### config.mk
export PLATFORM = ihp-sg13g2
export DESIGN_NAME = control_sequencer_flat
export DESIGN_NICKNAME = d
export VERILOG_FILES = /design/src/rtl/control_sequencer_pkg.sv /design/src/rtl/control_sequencer_if.sv /design/src/rtl/control_sequencer_reg_select_decoder.sv /design/src/rtl/control_sequencer.sv /design/src/flat_wrapper.sv
export SDC_FILE = /design/constraint.sdc
export NUM_CORES = 1
export LEC_CHECK = 0
export BUFFER_PORTS_ARGS = -buffer_cell sg13g2_buf_2
export CORE_MARGIN = 20
export CORE_UTILIZATION = 45
export DETAILED_ROUTE_END_ITERATION = 6
export MAX_ROUTING_LAYER = Metal4
export PLACE_DENSITY = 0.83
export SLEW_MARGIN = 10
export SYNTH_ARGS = -nofsm -noshare
export SYNTH_HDL_FRONTEND = slang
export SYNTH_HIERARCHICAL = 1
export SYNTH_SLANG_ARGS = --single-unit
### constraint.sdc
create_clock -name Clock -period 1.4 [get_ports Clock]
set_clock_uncertainty 0.2 [all_clocks]
set_input_delay 0.21 -clock Clock [delete_from_list [all_inputs] [get_ports Clock]]
set_output_delay 0.21 -clock Clock [all_outputs]
set_load 0.01 [all_outputs]
### src/rtl/control_sequencer_pkg.sv
// control_sequencer_pkg
//   Shared definitions for the control sequencer: the state encoding (also
//   visible on the State debug output), R-type and HALT opcode constants,
//   ALU operation codes and the opcode-to-ALU translation function.
//   The optional illegal-opcode trap is enabled by defining
//   CTRL_ILLEGAL_TRAP_EN; ST_TRAP is always declared so the encoding stays
//   identical between builds.
package control_sequencer_pkg;

  typedef enum logic [3:0] {
    ST_IDLE = 4'd0,
    ST_T0   = 4'd1,
    ST_T1   = 4'd2,
    ST_T2   = 4'd3,
    ST_T3   = 4'd4,
    ST_T4   = 4'd5,
    ST_T5   = 4'd6,
    ST_HALT = 4'd7,
    ST_TRAP = 4'd8
  } state_e;

  localparam logic [4:0] OP_ADD  = 5'b00011;
  localparam logic [4:0] OP_SUB  = 5'b00100;
  localparam logic [4:0] OP_AND  = 5'b00101;
  localparam logic [4:0] OP_OR   = 5'b00110;
  localparam logic [4:0] OP_HALT = 5'b11011;

  localparam logic [4:0] ALU_NONE = 5'b00000;
  localparam logic [4:0] ALU_ADD  = 5'b00011;
  localparam logic [4:0] ALU_SUB  = 5'b00100;
  localparam logic [4:0] ALU_AND  = 5'b01011;
  localparam logic [4:0] ALU_OR   = 5'b01010;

  function automatic logic is_rtype(input logic [4:0] op);
    return (op == OP_ADD) || (op == OP_SUB) || (op == OP_AND) || (op == OP_OR);
  endfunction

  function automatic logic [4:0] alu_for_opcode(input logic [4:0] op);
    logic [4:0] code;
    case (op)
      OP_ADD:  code = ALU_ADD;
      OP_SUB:  code = ALU_SUB;
      OP_AND:  code = ALU_AND;
      OP_OR:   code = ALU_OR;
      default: code = ALU_NONE;
    endcase
    return code;
  endfunction

endpackage

### src/rtl/control_sequencer_if.sv
// control_sequencer_if
//   Bundles the sequencer's instruction/memory inputs and all datapath
//   control outputs.
//   master : the sequencer (drives strobes, selects, Halted, State)
//   slave  : the datapath / memory side
//   Illegal exists only when CTRL_ILLEGAL_TRAP_EN is defined.
//
//   Memory handshake: Read is the request and is held high for every T1
//   cycle; MemReady acts as ready/valid for the read data. A transfer
//   completes on the first rising edge where Read=1 and MemReady=1, and
//   the sequencer leaves T1 on exactly that edge. MemReady is ignored in
//   every other state.
interface control_sequencer_if;
  logic        Run;
  logic [31:0] IR;
  logic        MemReady;

  logic        PCout, ZLOout, MDRout;
  logic        MARin, Zin, PCin, MDRin, IRin, Yin, IncrementPC, Read;
  logic [4:0]  ALUControl;
  logic [15:0] Rin, Rout;
  logic        Halted;
  logic [3:0]  State;
`ifdef CTRL_ILLEGAL_TRAP_EN
  logic        Illegal;
`endif

  modport master (
    input  Run, IR, MemReady,
`ifdef CTRL_ILLEGAL_TRAP_EN
    output Illegal,
`endif
    output PCout, ZLOout, MDRout, MARin, Zin, PCin, MDRin, IRin, Yin,
           IncrementPC, Read, ALUControl, Rin, Rout, Halted, State
  );

  modport slave (
    output Run, IR, MemReady,
`ifdef CTRL_ILLEGAL_TRAP_EN
    input  Illegal,
`endif
    input  PCout, ZLOout, MDRout, MARin, Zin, PCin, MDRin, IRin, Yin,
           IncrementPC, Read, ALUControl, Rin, Rout, Halted, State
  );
endinterface

### src/rtl/control_sequencer_reg_select_decoder.sv
// reg_select_decoder
//   Converts a 4-bit register field into a 16-bit one-hot select.
//   field_i  : register number 0..15
//   onehot_o : bit field_i set, all others clear
module reg_select_decoder (
  input  logic [3:0]  field_i,
  output logic [15:0] onehot_o
);
  assign onehot_o = 16'd1 << field_i;
endmodule

### src/rtl/control_sequencer.sv
// control_sequencer
//   Multi-cycle control FSM: fetch (T0-T2), R-type execute (T3-T5), HALT,
//   and an optional illegal-opcode TRAP (macro CTRL_ILLEGAL_TRAP_EN).
//   Ports:
//     Clock : rising-edge clock
//     Reset : asynchronous, active-high; forces IDLE and all outputs low
//     bus   : control_sequencer_if.master (Run, IR, MemReady in; all
//             control strobes, register selects, Halted, State out)
//   Outputs are purely decoded from the current state (plus IR fields in
//   T3-T5), so asserting Reset clears them without waiting for an edge.
module control_sequencer
  import control_sequencer_pkg::*;
(
  input  logic                 Clock,
  input  logic                 Reset,
  control_sequencer_if.master  bus
);

  state_e      state_q, state_d;
  logic        first_t1_q, first_t1_d;
  logic [4:0]  opcode;
  logic [15:0] ra_onehot, rb_onehot, rc_onehot;
  logic        unused_ir_low;

  // IR is stable from T3 onward, so fields are decoded straight from the port.
  assign opcode        = bus.IR[31:27];
  assign unused_ir_low = ^bus.IR[14:0];

  reg_select_decoder u_ra_dec (.field_i(bus.IR[26:23]), .onehot_o(ra_onehot));
  reg_select_decoder u_rb_dec (.field_i(bus.IR[22:19]), .onehot_o(rb_onehot));
  reg_select_decoder u_rc_dec (.field_i(bus.IR[18:15]), .onehot_o(rc_onehot));

  assign bus.State = state_q;

  always_ff @(posedge Clock or posedge Reset) begin
    if (Reset) begin
      state_q    <= ST_IDLE;
      first_t1_q <= 1'b0;
    end else begin
      state_q    <= state_d;
      first_t1_q <= first_t1_d;
    end
  end

  always_comb begin
    state_d         = state_q;
    // T1 is only ever entered from T0, so this marks its first cycle;
    // PC increment must not repeat while waiting on memory.
    first_t1_d      = (state_q == ST_T0);
    bus.PCout       = 1'b0;
    bus.ZLOout      = 1'b0;
    bus.MDRout      = 1'b0;
    bus.MARin       = 1'b0;
    bus.Zin         = 1'b0;
    bus.PCin        = 1'b0;
    bus.MDRin       = 1'b0;
    bus.IRin        = 1'b0;
    bus.Yin         = 1'b0;
    bus.IncrementPC = 1'b0;
    bus.Read        = 1'b0;
    bus.ALUControl  = ALU_NONE;
    bus.Rin         = '0;
    bus.Rout        = '0;
    bus.Halted      = 1'b0;
`ifdef CTRL_ILLEGAL_TRAP_EN
    bus.Illegal     = 1'b0;
`endif

    case (state_q)
      ST_IDLE: if (bus.Run) state_d = ST_T0;
      ST_T0: begin
        bus.PCout = 1'b1;
        bus.MARin = 1'b1;
        bus.Zin   = 1'b1;
        state_d   = ST_T1;
      end
      ST_T1: begin
        bus.ZLOout      = 1'b1;
        bus.Read        = 1'b1;
        bus.MDRin       = 1'b1;
        bus.PCin        = first_t1_q;
        bus.IncrementPC = first_t1_q;
        if (bus.MemReady) state_d = ST_T2;
      end
      ST_T2: begin
        bus.MDRout = 1'b1;
        bus.IRin   = 1'b1;
        state_d    = ST_T3;
      end
      ST_T3: begin
        if (is_rtype(opcode)) begin
          bus.Rout = rb_onehot;
          bus.Yin  = 1'b1;
          state_d  = ST_T4;
        end else if (opcode == OP_HALT) begin
          state_d = ST_HALT;
        end else begin
`ifdef CTRL_ILLEGAL_TRAP_EN
          state_d = ST_TRAP;
`else
          // Unknown opcode retires as a NOP.
          state_d = bus.Run ? ST_T0 : ST_IDLE;
`endif
        end
      end
      ST_T4: begin
        bus.Rout       = rc_onehot;
        bus.Zin        = 1'b1;
        bus.ALUControl = alu_for_opcode(opcode);
        state_d        = ST_T5;
      end
      ST_T5: begin
        bus.ZLOout = 1'b1;
        bus.Rin    = ra_onehot;
        // Run is only consulted at instruction boundaries.
        state_d    = bus.Run ? ST_T0 : ST_IDLE;
      end
      ST_HALT: bus.Halted = 1'b1;
`ifdef CTRL_ILLEGAL_TRAP_EN
      ST_TRAP: bus.Illegal = 1'b1;
`endif
      default: state_d = ST_IDLE;
    endcase
  end

endmodule

### src/flat_wrapper.sv
// flat-port wrapper written by rule: the top's interface ports become plain ports
module control_sequencer_flat import control_sequencer_pkg::*;
  (Clock, Reset, bus_Run, bus_IR, bus_MemReady, bus_PCout, bus_ZLOout, bus_MDRout, bus_MARin, bus_Zin, bus_PCin, bus_MDRin, bus_IRin, bus_Yin, bus_IncrementPC, bus_Read, bus_ALUControl, bus_Rin, bus_Rout, bus_Halted, bus_State);
  control_sequencer_if bus_i ();
  input  logic Clock;
  input  logic Reset;
  input wire logic [$bits(bus_i.Run)-1:0] bus_Run;
  input wire logic [$bits(bus_i.IR)-1:0] bus_IR;
  input wire logic [$bits(bus_i.MemReady)-1:0] bus_MemReady;
  output wire logic [$bits(bus_i.PCout)-1:0] bus_PCout;
  output wire logic [$bits(bus_i.ZLOout)-1:0] bus_ZLOout;
  output wire logic [$bits(bus_i.MDRout)-1:0] bus_MDRout;
  output wire logic [$bits(bus_i.MARin)-1:0] bus_MARin;
  output wire logic [$bits(bus_i.Zin)-1:0] bus_Zin;
  output wire logic [$bits(bus_i.PCin)-1:0] bus_PCin;
  output wire logic [$bits(bus_i.MDRin)-1:0] bus_MDRin;
  output wire logic [$bits(bus_i.IRin)-1:0] bus_IRin;
  output wire logic [$bits(bus_i.Yin)-1:0] bus_Yin;
  output wire logic [$bits(bus_i.IncrementPC)-1:0] bus_IncrementPC;
  output wire logic [$bits(bus_i.Read)-1:0] bus_Read;
  output wire logic [$bits(bus_i.ALUControl)-1:0] bus_ALUControl;
  output wire logic [$bits(bus_i.Rin)-1:0] bus_Rin;
  output wire logic [$bits(bus_i.Rout)-1:0] bus_Rout;
  output wire logic [$bits(bus_i.Halted)-1:0] bus_Halted;
  output wire logic [$bits(bus_i.State)-1:0] bus_State;
  assign bus_i.Run = bus_Run;
  assign bus_i.IR = bus_IR;
  assign bus_i.MemReady = bus_MemReady;
  assign bus_PCout = bus_i.PCout;
  assign bus_ZLOout = bus_i.ZLOout;
  assign bus_MDRout = bus_i.MDRout;
  assign bus_MARin = bus_i.MARin;
  assign bus_Zin = bus_i.Zin;
  assign bus_PCin = bus_i.PCin;
  assign bus_MDRin = bus_i.MDRin;
  assign bus_IRin = bus_i.IRin;
  assign bus_Yin = bus_i.Yin;
  assign bus_IncrementPC = bus_i.IncrementPC;
  assign bus_Read = bus_i.Read;
  assign bus_ALUControl = bus_i.ALUControl;
  assign bus_Rin = bus_i.Rin;
  assign bus_Rout = bus_i.Rout;
  assign bus_Halted = bus_i.Halted;
  assign bus_State = bus_i.State;
  control_sequencer u_core (.Clock(Clock), .Reset(Reset), .bus(bus_i));
endmodule
### ihp-sg13g2_excerpts/config.mk
# Excerpt of ihp-sg13g2/config.mk
# The design's config.mk overrides what is set with ?=.
export DONT_USE_CELLS += \
sg13g2_lgcp_1 \
sg13g2_sighold \
sg13g2_slgcp_1 \
sg13g2_dfrbp_2
export IO_PLACER_V ?= Metal2
export IO_PLACER_H ?= Metal3
export CORE_MARGIN ?= 17.5
export PLACE_DENSITY ?= 0.65
export MIN_ROUTING_LAYER    ?= Metal2
export MAX_ROUTING_LAYER    ?= Metal5
### ihp-sg13g2_excerpts/tech.lef
# Excerpt of ihp-sg13g2/lef/sg13g2_tech.lef
LAYER Metal1
  TYPE ROUTING ;
  DIRECTION HORIZONTAL ;
  PITCH 0.42 ;
  WIDTH 0.16 ;
END Metal1
LAYER Metal2
  TYPE ROUTING ;
  DIRECTION VERTICAL ;
  PITCH 0.48 ;
  WIDTH 0.20 ;
END Metal2
LAYER Metal3
  TYPE ROUTING ;
  DIRECTION HORIZONTAL ;
  PITCH 0.42 ;
  WIDTH 0.20 ;
END Metal3
LAYER Metal4
  TYPE ROUTING ;
  DIRECTION VERTICAL ;
  PITCH 0.48 ;
  WIDTH 0.20 ;
END Metal4
LAYER Metal5
  TYPE ROUTING ;
  DIRECTION HORIZONTAL ;
  PITCH 0.42 ;
  WIDTH 0.20 ;
END Metal5
# Excerpt of ihp-sg13g2/lef/sg13g2_stdcell.lef
SITE CoreSite
  CLASS CORE ;
  SIZE 0.48 BY 3.78 ;
END CoreSite
### ihp-sg13g2_excerpts/setRC.tcl
# Excerpt of ihp-sg13g2/setRC.tcl
# kohm/um and pF/um, for estimates until the routed wires are extracted.
set_layer_rc -layer Metal2 -resistance 2.53519E-03 -capacitance 1.69121E-04
set_layer_rc -layer Metal3 -resistance 1.54329E-03 -capacitance 1.82832E-04
set_layer_rc -layer Metal4 -resistance 6.31424E-04 -capacitance 1.66454E-04
set_layer_rc -layer Metal5 -resistance 6.84051E-04 -capacitance 8.57431E-05
set_wire_rc -signal -resistance 2.07259E-03 -capacitance 1.73072E-04
set_wire_rc -clock -resistance 2.48603E-03 -capacitance 1.44812E-04
### ihp-sg13g2_excerpts/cells.lib
/* Parts of the Liberty data used for synthesis and timing (excerpt, values as in the source).
   Cells: for some kinds of gate, the type with the most total area after synthesis (run 1). It also
   covers part of the worst setup path after synthesis (run 1). Delay tables are given for some arcs
   of that path. Everything else is left out. */
/* ihp-sg13g2/lib/sg13g2_stdcell_typ_1p20V_25C.lib */
library (sg13g2_stdcell_typ_1p20V_25C) {
  delay_model : table_lookup;
  capacitive_load_unit (1,pf);
  leakage_power_unit : "1pW";
  time_unit : "1ns";
  voltage_unit : "1V";
  input_threshold_pct_fall : 50;
  input_threshold_pct_rise : 50;
  nom_temperature : 25;
  nom_voltage : 1.2;
  output_threshold_pct_fall : 50;
  output_threshold_pct_rise : 50;
  slew_lower_threshold_pct_fall : 20;
  slew_lower_threshold_pct_rise : 20;
  slew_upper_threshold_pct_fall : 80;
  slew_upper_threshold_pct_rise : 80;
  operating_conditions (sg13g2_stdcell_typ_1p20V_25C) {
    process : 1;
    temperature : 25;
    voltage : 1.2;
  }
  lu_table_template (TIMING_DELAY_7x7ds1) {
    variable_1 : input_net_transition;
    variable_2 : total_output_net_capacitance;
  }
  cell (sg13g2_and2_1) {
    area : 9.072;
    cell_leakage_power : 137.61;
    pin (X) {
      direction : "output";
      function : "(A*B)";
      timing () {
        related_pin : "B";
        timing_sense : positive_unate;
        timing_type : combinational;
        cell_rise (TIMING_DELAY_7x7ds1) {
          index_1 ("0.0186, 0.0966, 0.174, 0.3294, 0.6408, 1.263, 2.5074");
          index_2 ("0.001, 0.0234, 0.039, 0.0648, 0.108, 0.18, 0.3");
          values ( \
            "0.0708644, 0.139707, 0.183297, 0.254913, 0.374553, 0.573992, 0.906072", \
            "0.101782, 0.171414, 0.21506, 0.286705, 0.406499, 0.60576, 0.938076", \
            "0.12286, 0.19369, 0.237393, 0.309169, 0.428788, 0.628273, 0.960245", \
            "0.153264, 0.226618, 0.270243, 0.341977, 0.461873, 0.661303, 0.993491", \
            "0.194895, 0.275986, 0.319144, 0.390797, 0.510158, 0.709518, 1.04161", \
            "0.249501, 0.343695, 0.388548, 0.460117, 0.57928, 0.778562, 1.11102", \
            "0.321032, 0.436225, 0.485923, 0.559083, 0.679413, 0.879465, 1.2122" \
          );
        }
      }
    }
    pin (A) {
      direction : "input";
      capacitance : 0.00254256;
    }
    pin (B) {
      direction : "input";
      capacitance : 0.00253612;
    }
  }
  cell (sg13g2_dfrbpq_1) {
    area : 48.9888;
    cell_leakage_power : 510.516;
    pin (Q) {
      direction : "output";
      function : "IQ";
    }
    pin (CLK) {
      direction : "input";
      capacitance : 0.00276968;
    }
    pin (D) {
      direction : "input";
      capacitance : 0.00141962;
    }
    pin (RESET_B) {
      direction : "input";
      capacitance : 0.00508666;
    }
    ff (IQ,IQN) {
      clear : "RESET_B'";
      clocked_on : "CLK";
      next_state : "D";
    }
  }
  cell (sg13g2_nand2b_2) {
    area : 14.5152;
    cell_leakage_power : 207.93;
    pin (Y) {
      direction : "output";
      function : "!(!A_N*B)";
    }
    pin (A_N) {
      direction : "input";
      capacitance : 0.00219968;
    }
    pin (B) {
      direction : "input";
      capacitance : 0.00561566;
    }
  }
  cell (sg13g2_nor2_1) {
    area : 7.2576;
    cell_leakage_power : 82.9235;
    pin (Y) {
      direction : "output";
      function : "!(A+B)";
    }
    pin (A) {
      direction : "input";
      capacitance : 0.00304068;
    }
    pin (B) {
      direction : "input";
      capacitance : 0.00291906;
    }
  }
  cell (sg13g2_nor2b_1) {
    area : 9.072;
    pin (Y) {
      direction : "output";
      function : "!(A+!B_N)";
      timing () {
        related_pin : "B_N";
        timing_sense : positive_unate;
        timing_type : combinational;
        cell_rise (TIMING_DELAY_7x7ds1) {
          index_1 ("0.0186, 0.0966, 0.174, 0.3294, 0.6408, 1.263, 2.5074");
          index_2 ("0.001, 0.0234, 0.039, 0.0648, 0.108, 0.18, 0.3");
          values ( \
            "0.0718906, 0.203199, 0.292994, 0.441362, 0.689935, 1.10338, 1.79305", \
            "0.105429, 0.236985, 0.327056, 0.475574, 0.724119, 1.13847, 1.82787", \
            "0.126989, 0.258726, 0.348764, 0.49739, 0.746092, 1.15988, 1.85035", \
            "0.15766, 0.290193, 0.380441, 0.529099, 0.777586, 1.19165, 1.88131", \
            "0.199678, 0.335331, 0.425212, 0.574097, 0.822785, 1.23694, 1.92687", \
            "0.257633, 0.399417, 0.489182, 0.638048, 0.887326, 1.3009, 1.99071", \
            "0.33249, 0.488753, 0.578974, 0.728364, 0.977157, 1.39116, 2.08124" \
          );
        }
      }
    }
    pin (A) {
      direction : "input";
      capacitance : 0.00292348;
    }
    pin (B_N) {
      direction : "input";
      capacitance : 0.00226593;
    }
  }
}
Word-level counts from Yosys, hierarchy flattened:

Index checks and enable logic that the tools add are counted.

* bits in registers: 5
* input bits: 36
* output and inout bits: 53
* logic and storage cells: 47

* eq/ne operators: 14
* shift-type cells: 3
* muxes and demuxes: 20
* bitwise logic cells: 1
* reduce and logical (&&, ||, !) cells: 7

Operator list (count)
* 1-bit by 4-bit left shift with 16-bit output (first input constant): 3
* 16-bit two-way mux: 2
* 16-bit case mux with 2 select lines: 1
* 4-bit case mux with 8 select lines: 1
* 4-bit by 3-bit equality test with 1-bit output (second input constant): 4
* 4-bit two-way mux: 4
* 4-bit case mux with 4 select lines: 1
* 5-bit by 3-bit equality test with 1-bit output (second input constant): 3
* 1-bit two-way mux: 10
* 4-bit by 2-bit equality test with 1-bit output (second input constant): 2
* 5-bit by 2-bit equality test with 1-bit output (second input constant): 1
* 5-bit equality test (second input constant): 1
* 5-bit two-way mux: 1
* 4-bit by 1-bit equality test with 1-bit output (second input constant): 1
* 4-bit zero test: 1
* 2-bit != test (second input constant): 2
* 2-bit OR reduction: 2
* 1-bit logical OR: 3
* 3-bit AND reduction: 1
* 1-bit NOT: 1

Longest topological paths before layout:

Gate-level depths: netlist (run 1).

* depth in word-level cells: 6
* mapped depth: 7
* mapped depth without buffers: 4

Cells and area by module:

The synthesis (run 1) kept the hierarchy.

By module, submodules not included
* control_sequencer: times used 1, cells an instance 128, area each 1264.6 um^2, sequential area each 196.0 um^2
* reg_select_decoder: times used 3, cells an instance 22, area each 239.5 um^2, sequential area each 0.0 um^2

Least setup slack after synthesis (run 1):

Ideal clock, no wire load.

* path type: flip-flop to output port
* from: register u_core.state_q[1], in the netlist u_core/bus.State[1]
* to: output bus_PCin
* arrival time: 913 ps
* data required time: 990 ps
* setup slack: 77 ps
* cell stages (with the launch flop): 7
* buffers on the path: 2
* cell sequence: dfrbpq_1 > buf_8 > inv_1 > nor2_1 > nor2b_1 > and2_1 > buf_1

* word-level cells in the longest chain between the ends: 2

RTL lines
* start, declared: line control_sequencer.sv:19 `state_e state_q, state_d;`
* start signal, assigned: line control_sequencer.sv:40 `state_q <= state_d;`
* 4-bit by 2-bit equality test with 1-bit output
* 1-bit two-way mux
* end, declared: line flat_wrapper.sv:15 `output wire logic [$bits(bus_i.PCin)-1:0] bus_PCin;`

Every way passes these cells.

Worst setup path after layout (run 1):

* from: register u_core.state_q[1], in the netlist u_core/bus.State[1]
* to: output bus_Rout[13]

* word-level cells in the longest chain between the ends: 2
* elaborated cells on any way between the ends: 3
* those cells by class: 2 x eq/ne; 1 x mux

RTL lines
* 4-bit by 3-bit equality test with 1-bit output: line control_sequencer.sv:69 `case (state_q)`
* 16-bit case mux with 2 select lines *: line control_sequencer.sv:69
* end, declared: line flat_wrapper.sv:23 `output wire logic [$bits(bus_i.Rout)-1:0] bus_Rout;`

Every way passes the cells marked *; elsewhere a longest branch is shown, timed or not.

Use of the excerpt's cells after synthesis (run 1):

Cells by type
* nor2_1: count 31, area 225.0 um^2
* dfrbpq_1: count 4, area 196.0 um^2
* nand2b_2: count 12, area 174.2 um^2
* and2_1: count 18, area 163.3 um^2
* nor2b_1: count 4, area 36.3 um^2
* types not in the excerpt (20): count 125, area 1188.4 um^2
* total: count 194, area 1983.1 um^2

Worst setup path after synthesis (run 1), arc by arc:

Ideal clock, no wire load.

* path type: flip-flop to output port
* clock arrival at the launching flip-flop: 0.0000 ns

Arc by arc
* dfrbpq_1: timing arc CLK -> Q, edge in and out rise -> rise, input slew 0.0000 ns, output load 0.0187 pF, arc delay 0.1988 ns, output arrival 0.1988 ns
* buf_8: timing arc A -> X, edge in and out rise -> rise, input slew 0.0851 ns, output load 0.0291 pF, arc delay 0.0992 ns, output arrival 0.2981 ns
* inv_1: timing arc A -> Y, edge in and out rise -> fall, input slew 0.0308 ns, output load 0.0081 pF, arc delay 0.0409 ns, output arrival 0.3390 ns
* nor2_1: timing arc B -> Y, edge in and out fall -> rise, input slew 0.0332 ns, output load 0.0153 pF, arc delay 0.1256 ns, output arrival 0.4646 ns
* nor2b_1: timing arc B_N -> Y, edge in and out rise -> rise, input slew 0.1477 ns, output load 0.0149 pF, arc delay 0.2013 ns, output arrival 0.6659 ns
* and2_1: timing arc B -> X, edge in and out rise -> rise, input slew 0.1469 ns, output load 0.0123 pF, arc delay 0.1510 ns, output arrival 0.8169 ns
* buf_1: timing arc A -> X, edge in and out rise -> rise, input slew 0.0644 ns, output load 0.0100 pF, arc delay 0.0958 ns, output arrival 0.9126 ns

* arrival time: 0.9126 ns
* data required time: 0.9900 ns
* setup slack: 0.0774 ns

==> results of run 1 <==
==> path summary, 6_finish.rpt <==
path,end,slack (ns)
worst max-delay path,bus_Rout[13],0.03
worst min-delay path,u_core/bus.State[2],0.14
worst max register to register,u_core/bus.State[0],0.33
worst min register to register,u_core/bus.State[2],0.26
max in group asynchronous,u_core/first_t1_q,0.84
min in group Clock,u_core/bus.State[0],0.16
==> layout make-up <==
type / count / area (sq um) / area share
Timing Repair Buffer: 92 / 873 / 0.316
Sequential cell: 4 / 200 / 0.0724
Tie cell: 2 / 14.5 / 0.00526
Clock buffer: 3 / 27.2 / 0.00987
Inverter: 23 / 125 / 0.0454
Multi-Input combinational cell: 152 / 1520 / 0.551
==> state kept, by name, indices dropped and copies added (netlist names) <==
register and flops:
u_core/bus.State 3, u_core/first_t1_q 1
==> stage by stage <==
step                      power, mW  area [sq um]  setup TNS, ns  setup slack (ns)
final                         0.958          2760              0            0.0284
after CTS                     0.912          2660        -0.0118           -0.0118
after global routing           1.02          2760         -0.228           -0.0346
after detailed placement      0.808          2600              0            0.0130
after global placement        0.791          2600              0            0.0330
after floorplan               0.604          1990              0            0.0774
==> cell families after synthesis <==
family | count (synthesis) | share of synthesized area
buffers and inverters | 37 | 0.141
DFF | 4 | 0.0988
AOI/OAI and AO/OA | 24 | 0.110
xor gates and xnor gates | 4 | 0.0293
other | 1 | 0.00366
and+or+nand+nor | 124 | 0.618
==> what timing repair did <==
item                                    CTS  global route
resized for setup                         6             9
endpoints found under the setup margin   28            22
pin swaps                                 1             7
setup buffers                             2             5
==> layer usage <==
layer | routed length [um] | global-route usage | share of wire | up-vias
Metal1 | - | - | - | 775
Metal2 | 2990 | 0.171 | 0.52 | 651
Metal3 | 2620 | 0.105 | 0.46 | 37
Metal4 | 129 | 0 | 0.022 | 0
Metal5 | 0 | - | 0 | -
==> where the power goes <==
group / internal [mW] / switching (mW)
Sequential: 0.238 / 0.0230
Clock: 0.0417 / 0.0280
Combinational: 0.276 / 0.351
==> Yosys cell counts (all sizes together) <==
cell / count
nor3: 23
a21oi: 6
nand2: 25
nand3: 2
nor2: 31
inv: 23
buf: 14
tielo: 1
xor2: 1
o21ai: 18
and2: 18
nor4: 4
nand2b: 13
nand3b: 1
xnor2: 3
dfrbpq: 4
nor2b: 4
and3: 2
nand4: 1
==> critical path: stages, from the launching register on <==
cell and delay (ns):
dfrbpq_2 0.20, inv_1 0.08, and3_2 0.21, buf_8 0.10, nand2_1 0.07, o21ai_1 0.06
buf_2 0.12
==> impl_metrics.env, run 1 <==
export IMPL_worstReg2RegStart="u_core/bus.State[0]"
export IMPL_numCtsBuffers=3
export IMPL_syn2layout_area_growth_pct=39.1
export IMPL_io_pins=89
export IMPL_yosys_register_bits=4
export IMPL_die_width_um=106
export IMPL_clkLatencyLatePin_ns=0.14
export IMPL_dp_hpwl_mm=4.74
export IMPL_synth_distinct_cells=25
export IMPL_hold_path_class="in2async"
export IMPL_cp_arrival_ns=0.96
export IMPL_clockRootBuffer="buf_2"
export IMPL_initial_core_util=0.499
export IMPL_drive_gt1_frac=0.435
export IMPL_synth_top_area_share=0.113
export IMPL_seq_area_frac_synth=0.0988
export IMPL_tap_cells=0
export IMPL_min_period_ns=1.37
export IMPL_globalplace_congestion=0.701
export IMPL_fmax_mhz=729
export IMPL_rsz0062_at_grt="yes"
export IMPL_overflow=0
export IMPL_cts_tree="done"
export IMPL_cts_htree_levels=1
export IMPL_grt_antenna_before_repair=0
export IMPL_drtIter0Drc=76
export IMPL_crit_required_ns=0.99
export IMPL_utilization=0.693
export IMPL_p_leak_nw=91.4
export IMPL_fanout_violations=0
export IMPL_drc_errors=0
export IMPL_synthCells=194
export IMPL_cts_hold_buf=0
export IMPL_drv_cap=0
export IMPL_numPlacedInstances=266
export IMPL_grt_usage=0.0931
export IMPL_critPathLaunch="u_core/bus.State[1]"
export IMPL_routedWlPerCell_um=20.8
export IMPL_synthTopCellsByArea="nor2_1 11%, nor3_2 11%, dfrbpq_1 9.9%, nand2b_2 8.8%, and2_1 8.2%"
export IMPL_finalMaxSlewViolations=0
export IMPL_layout_nets=314
export IMPL_crit_type="reg2out"
export IMPL_ant_nets=0
export IMPL_period_share=0.980
export IMPL_grt_pass1_vias=1435
export IMPL_routed_wl_mm=5.74
export IMPL_status="complete, no violations"
export IMPL_design_core_area_sq_um=3980
export IMPL_viasPerCell=5.30
export IMPL_rr_worst_depth=6
export IMPL_dr_total_vias=1463
export IMPL_ctsLongestPathBuffers=2
export IMPL_netlist_top_cell_by_area="nor2_1"
export IMPL_powerDensity_nw_per_um2=347
export IMPL_fin_cells=276
export IMPL_crit_fanout=6
export IMPL_final_fill_count=232
export IMPL_cp_start_kind="flop"
export IMPL_firstDrtPassIters=4
export IMPL_hold_viol_final=0
export IMPL_synth_cell_area_sq_um=1980
export IMPL_final_common_cell="buf_2"
export IMPL_hold_slack_ns=0.140
export IMPL_die_y_um=106
export IMPL_syn_avg_cell_area_sq_um=10.2
export IMPL_worst_pin_slew_ns=0.237
export IMPL_ir_drop_mv=5.92
export IMPL_final_setup_viol_count=0
export IMPL_io_buffers=71
export IMPL_grt_pass1_wl_mm=8.53
export IMPL_diodes=0
export IMPL_crit_path_end_kind="output port"
export IMPL_rows=16
export IMPL_yosys_warnings=7
export IMPL_slew_headroom=0.906
export IMPL_final_cell_mix="76 x buf_2, 30 x nor2_1, 23 x inv_1"
export IMPL_die_area_sq_um=11300
export IMPL_grt_max_degree=9
export IMPL_clock_sinks=4
export IMPL_cts_clk_slew_worst_paths_ns=0.03
No activity file was read; power rests on OpenSTA's default activity.
==> run 2, diff against run 1 <==
- REMOVE_ABC_BUFFERS: unset -> 1
==> run 2 against run 1 <==
Effect of this change: sequential power is 2% higher; largest power group unchanged; die area stayed put; utilization is 0.59 points lower; cell count is 0.72% higher; total power is 2.8% lower; via count is 4.3% lower; non-clock buffer count is 2 higher.
==> impl_metrics.env, run 2 (synthesized netlist as in run 1, its figures left out) <==
export IMPL_status="complete, no violations"
export IMPL_rows=16
export IMPL_rsz0062_at_grt="yes"
export IMPL_finalMaxSlewViolations=0
export IMPL_grt_usage=0.0925
export IMPL_clockRootBuffer="buf_2"
export IMPL_crit_required_ns=0.99
export IMPL_firstDrtPassIters=4
export IMPL_dr_total_vias=1400
export IMPL_syn2layout_area_growth_pct=37.9
export IMPL_design_area_sq_um=2730
export IMPL_routed_wl_mm=5.69
export IMPL_powerDensity_nw_per_um2=341
export IMPL_layout_nets=316
export IMPL_finalWorstSetupSlack_ns=0.0199
export IMPL_cp_arrival_ns=0.97
export IMPL_grt_antenna_before_repair=0
export IMPL_crit_fanout=8
export IMPL_ir_drop_mv=6.31
export IMPL_dr_wl_metal3_mm=2.44
export IMPL_design_core_area_sq_um=3980
export IMPL_largest_reg_flops=3
export IMPL_period_share=0.986
export IMPL_switching_share=0.417
export IMPL_final_setup_viol_count=0
export IMPL_hold_viol_final=0
export IMPL_fmax_mhz=725
export IMPL_routedWlPerCell_um=20.5
export IMPL_power_clock_fraction=0.074
export IMPL_crit_chain="nor2b_2 -> nand3_1 -> buf_4 -> buf_2 -> o21ai_1 -> buf_2"
export IMPL_slew_headroom=0.898
export IMPL_dp_hpwl_mm=4.86
export IMPL_p_int_mw=0.543
export IMPL_critPathTopFamily="buffers and inverters"
export IMPL_min_period_ns=1.38
export IMPL_cp_start_kind="flop"
export IMPL_drv_cap=0
export IMPL_tap_cells=0
export IMPL_drc_errors=0
export IMPL_metal2_length_mm=3.21
export IMPL_clkLatencyLatePin_ns=0.13
export IMPL_drtIter0Drc=79
export IMPL_io_pins=89
export IMPL_sequentialPowerShare=0.286
export IMPL_final_cell_mix="78 x buf_2, 30 x nor2_1, 23 x inv_1"
export IMPL_initial_core_util=0.499
export IMPL_grt_pass1_vias=1382
export IMPL_ctsLongestPathBuffers=2
export IMPL_globalplace_congestion=0.686
export IMPL_diodes=0
export IMPL_die_width_um=106
export IMPL_p_leak_nw=88.6
export IMPL_dp_worst_setup_slack_ns=0.0121
export IMPL_viasPerCell=5.04
export IMPL_p_sw_mw=0.388
export IMPL_worst_pin_slew_ns=0.256
export IMPL_critPathBufInv=3
export IMPL_final_common_cell="buf_2"
export IMPL_crit_type="reg2out"
export IMPL_cts_hold_buf=0
export IMPL_critPathMaxStageDelay_ns=0.19
export IMPL_die_y_um=106
export IMPL_clock_sinks=4
export IMPL_p_comb_frac=0.640
export IMPL_numCtsBuffers=3
export IMPL_cts_clk_slew_worst_paths_ns=0.03
export IMPL_final_fill_count=247
export IMPL_overflow=0
export IMPL_die_area_sq_um=11300
export IMPL_ant_nets=0
export IMPL_cp_common_cell="buf_2"
export IMPL_hold_path_class="in2async"
export IMPL_ff2ff_setup_slack_ns=0.39
export IMPL_fanout_violations=0
export IMPL_crit_slowest_cell="dfrbpq_2"
export IMPL_grt_pass1_wl_mm=8.41
export IMPL_io_buffers=71
export IMPL_wl_metal4_um=40
export IMPL_cts_htree_levels=1
export IMPL_crit_path_end_kind="output port"
export IMPL_drive_gt1_frac=0.432
export IMPL_dpl_instance_area_sq_um=2600
export IMPL_hold_slack_ns=0.140
export IMPL_grt_max_degree=9
export IMPL_fin_tns_setup_ns=0
export IMPL_cts_tree="done"
==> run 2: cell type report <==
class / count / area [sq um] / share of cell area
flip-flops and latches: 4 / 200 / 0.0730
tie cells: 2 / 14.5 / 0.00531
multi-input cells: 152 / 1520 / 0.555
repair buffers: 94 / 849 / 0.311
clock buffers: 3 / 27.2 / 0.00995
inverters: 23 / 125 / 0.0458
==> run 2: repair_timing <==
action,CTS,global route
pin swaps,1,4
gates resized for setup,3,11
endpoints found under the setup margin,26,35
setup buffers,2,6
==> run 2: routing by layer <==
layer   share of wire  global-route usage
Metal2           0.56               0.172
Metal3           0.43               0.102
Metal4         0.0070                   0
Metal5              0                   -
==> run 2: per-stage QoR <==
step	instances	utilization	power, mW
floorplan	181	-	0.530
global placement	267	0.654	0.793
detailed placement	267	0.654	0.806
CTS	272	0.667	0.895
global route	278	0.688	0.995
finish	278	0.688	0.931
==> run 2: final timing paths <==
| kind | depth (start not counted) | from | end |
|---|---|---|---|
| worst max-delay path | 6 | u_core/bus.State[2] | bus_Rout[14] |
| worst min-delay path | 2 | Reset | u_core/bus.State[2] |
| worst max register to register | 5 | u_core/bus.State[2] | u_core/bus.State[0] |
| worst min register to register | 2 | u_core/bus.State[2] | u_core/first_t1_q |
| max in group asynchronous | 2 | Reset | u_core/first_t1_q |
| min in group Clock | 5 | bus_MemReady | u_core/bus.State[0] |
==> run 2: power by group through the flow <==
stage | clock [mW] | combinational, mW | sequential [mW]
2_1_floorplan | 0 | 0.235 | 0.294
3_3_place_gp | 0 | 0.534 | 0.258
3_5_place_dp | 0 | 0.547 | 0.260
4_1_cts | 0.0690 | 0.567 | 0.259
5_1_grt | 0.0779 | 0.647 | 0.270
6_report | 0.0687 | 0.596 | 0.266
==> run 2: worst register-to-register path: cells and delay by family (launching register included) <==
kind | cells | stage delay [ns]
AOI/OAI and AO/OA | 1 | 0.07
buffers and inverters | 2 | 0.21
DFF | 1 | 0.19
and+or+nand+nor | 2 | 0.22
==> run 3, diff against run 2 <==
- PLACE_DENSITY: 0.83 -> unset
- PLACE_DENSITY_LB_ADDON: unset -> 0.1
==> run 3 against run 2 <==
Effect of this change: the flow now finishes with violations (setup timing); highest routed layer unchanged; critical endpoint is now bus_Rout[7]; non-clock buffer count grew 2; first-iteration DRC count decreased by 23%; die area is the same; utilization is essentially flat; critical path depth unchanged; register-to-register slack got worse by 0.14 ns; wire length shrank 1.7%.
==> impl_metrics.env, run 3 (synthesized netlist as in run 1, its figures left out) <==
export IMPL_cts_htree_levels=1
export IMPL_critPathLaunch="u_core/bus.State[1]"
export IMPL_viasPerCell=5.02
export IMPL_switching_share=0.418
export IMPL_io_buffers=71
export IMPL_tap_cells=0
export IMPL_p_int_mw=0.544
export IMPL_largest_reg_flops=3
export IMPL_sequentialPowerShare=0.285
export IMPL_r2r_end="u_core/bus.State[0]"
export IMPL_syn2layout_area_growth_pct=38.0
export IMPL_multi_input_area_sq_um=1510
export IMPL_crit_type="reg2out"
export IMPL_p_sw_mw=0.391
export IMPL_finalMaxSlewViolations=0
export IMPL_ir_drop_mv=2.23
export IMPL_violations="setup timing"
export IMPL_hold_viol_final=0
export IMPL_die_area_sq_um=11300
export IMPL_fanout_violations=0
export IMPL_power_clock_fraction=0.073
export IMPL_grt_max_degree=9
export IMPL_grt_pass1_wl_mm=8.51
export IMPL_slew_headroom=0.913
export IMPL_crit_fanout=5
export IMPL_design_core_area_sq_um=3980
export IMPL_routedWlPerCell_um=20.0
export IMPL_rr_worst_depth=6
export IMPL_final_setup_viol_count=1
export IMPL_drive_gt1_frac=0.425
export IMPL_p_leak_nw=88.1
export IMPL_grt_antenna_before_repair=0
export IMPL_worst_pin_slew_ns=0.218
export IMPL_cts_clk_slew_worst_paths_ns=0.03
export IMPL_io_pins=89
export IMPL_final_cell_mix="81 x buf_2, 31 x nor2_1, 23 x inv_1"
export IMPL_firstDrtPassIters=4
export IMPL_grt_use_metal3=0.110
export IMPL_clockRootBuffer="buf_2"
export IMPL_numCtsBuffers=3
export IMPL_ctsLongestPathBuffers=2
export IMPL_finalPower_mw=0.935
export IMPL_crit_required_ns=0.99
export IMPL_final_fill_count=248
export IMPL_dp_hpwl_mm=4.74
export IMPL_grt_usage=0.0929
export IMPL_finalWorstSetupSlack_ns=-0.0137
export IMPL_min_period_ns=1.41
export IMPL_rows=16
export IMPL_diodes=0
export IMPL_overflow=0
export IMPL_status="complete, but fails checks"
export IMPL_final_common_cell="buf_2"
export IMPL_grt_util_metal4=0
export IMPL_cts_tree="done"
export IMPL_cts_hold_buf=0
export IMPL_crit_path_end_kind="output port"
export IMPL_grt_pass1_vias=1403
export IMPL_die_width_um=106
export IMPL_seq_area_sq_um=200
export IMPL_powerDensity_nw_per_um2=342
export IMPL_p_comb_frac=0.641
export IMPL_clkLatencyLatePin_ns=0.13
export IMPL_period_share=1.01
export IMPL_initial_core_util=0.499
export IMPL_layout_nets=318
export IMPL_gr_usage_metal2=0.163
export IMPL_cp_start_kind="flop"
export IMPL_die_y_um=106
export IMPL_dr_total_vias=1406
export IMPL_cp_arrival_ns=1.00
export IMPL_fmax_mhz=707
export IMPL_routed_wl_mm=5.60
export IMPL_setup_worst_path_end="bus_Rout[7]"
export IMPL_ant_nets=0
export IMPL_rsz0062_at_grt="yes"
export IMPL_drtIter0Drc=61
export IMPL_hold_path_class="reg2reg"
export IMPL_ff2ff_setup_slack_ns=0.25
export IMPL_dp_worst_setup_slack_ns=0.0349
export IMPL_worstReg2RegStart="u_core/bus.State[0]"
export IMPL_drc_errors=0
export IMPL_fin_tns_setup_ns=-0.0137
export IMPL_busiest_layer="Metal2"
export IMPL_globalplace_congestion=0.675
export IMPL_clock_sinks=4
export IMPL_drv_cap=0
[run 3: cell types whose count changed in the layout (fill, tap and decap cells not counted)]
cell / change
buf_2: +3
buf_4: -1
nand2_1: +1
nand2_2: -1
nor2_1: +1
nor2_2: -1
nor2b_1: +1
nor2b_2: -1
[run 3: repair_timing]
action                     in CTS  in global routing
setup buffers                   2                  6
pin swaps                       2                  4
resized for setup               5                  6
setup endpoints to repair      27                 34
[run 3: critical path, stage by stage, from the launching register on]
cell,delay (ns)
dfrbpq_2,0.20
nor3_2,0.13
nand3_1,0.12
buf_2,0.12
buf_1,0.08
o21ai_1,0.11
buf_2,0.12
[run 3: power groups by stage]
stage          Sequential, mW  Clock [mW]  Combinational [mW]
2_1_floorplan           0.294           0               0.235
3_3_place_gp            0.265           0               0.546
3_5_place_dp            0.266           0               0.555
4_1_cts                 0.273      0.0706               0.566
5_1_grt                 0.270      0.0787               0.657
6_report                0.267      0.0687               0.600
[run 3: how the worst min path moves through the flow]
stage,startpoint,endpoint,slack (ns),cells after the start
finish,u_core/bus.State[2],u_core/bus.State[1],0.09,1
global route,u_core/bus.State[2],u_core/bus.State[1],0.12,1
CTS,u_core/bus.State[2],u_core/bus.State[1],0.09,1
detailed placement,u_core/bus.State[2],u_core/bus.State[1],0.11,1
global placement,u_core/bus.State[2],u_core/bus.State[1],0.11,1
floorplan,u_core/bus.State[2],u_core/bus.State[0],0.18,2
[run 3: layout make-up]
type / instances / share of cell area
clock buffer: 3 / 0.00995
timing repair buffer: 96 / 0.315
sequential: 4 / 0.0729
multi-input combinational: 152 / 0.551
tie: 2 / 0.00531
inverter: 23 / 0.0458
[run 3: per-layer routing]
| metal | wire length [um] | vias to the layer above |
|---|---|---|
| Metal1 | - | 783 |
| Metal2 | 2760 | 609 |
| Metal3 | 2770 | 14 |
| Metal4 | 70 | 0 |
| Metal5 | 0 | - |
[run 3: through the flow]
| step | area (sq um) | std cells | hold WS (ns) | util |
|---|---|---|---|---|
| 2_1_floorplan | 1840 | 181 | 0.183 | - |
| 5_1_grt | 2740 | 280 | 0.117 | 0.688 |
| 6_report | 2740 | 280 | 0.0887 | 0.688 |
| 3_5_place_dp | 2610 | 269 | 0.107 | 0.657 |
| 4_1_cts | 2670 | 274 | 0.0912 | 0.670 |
| 3_3_place_gp | 2610 | 269 | 0.110 | 0.657 |
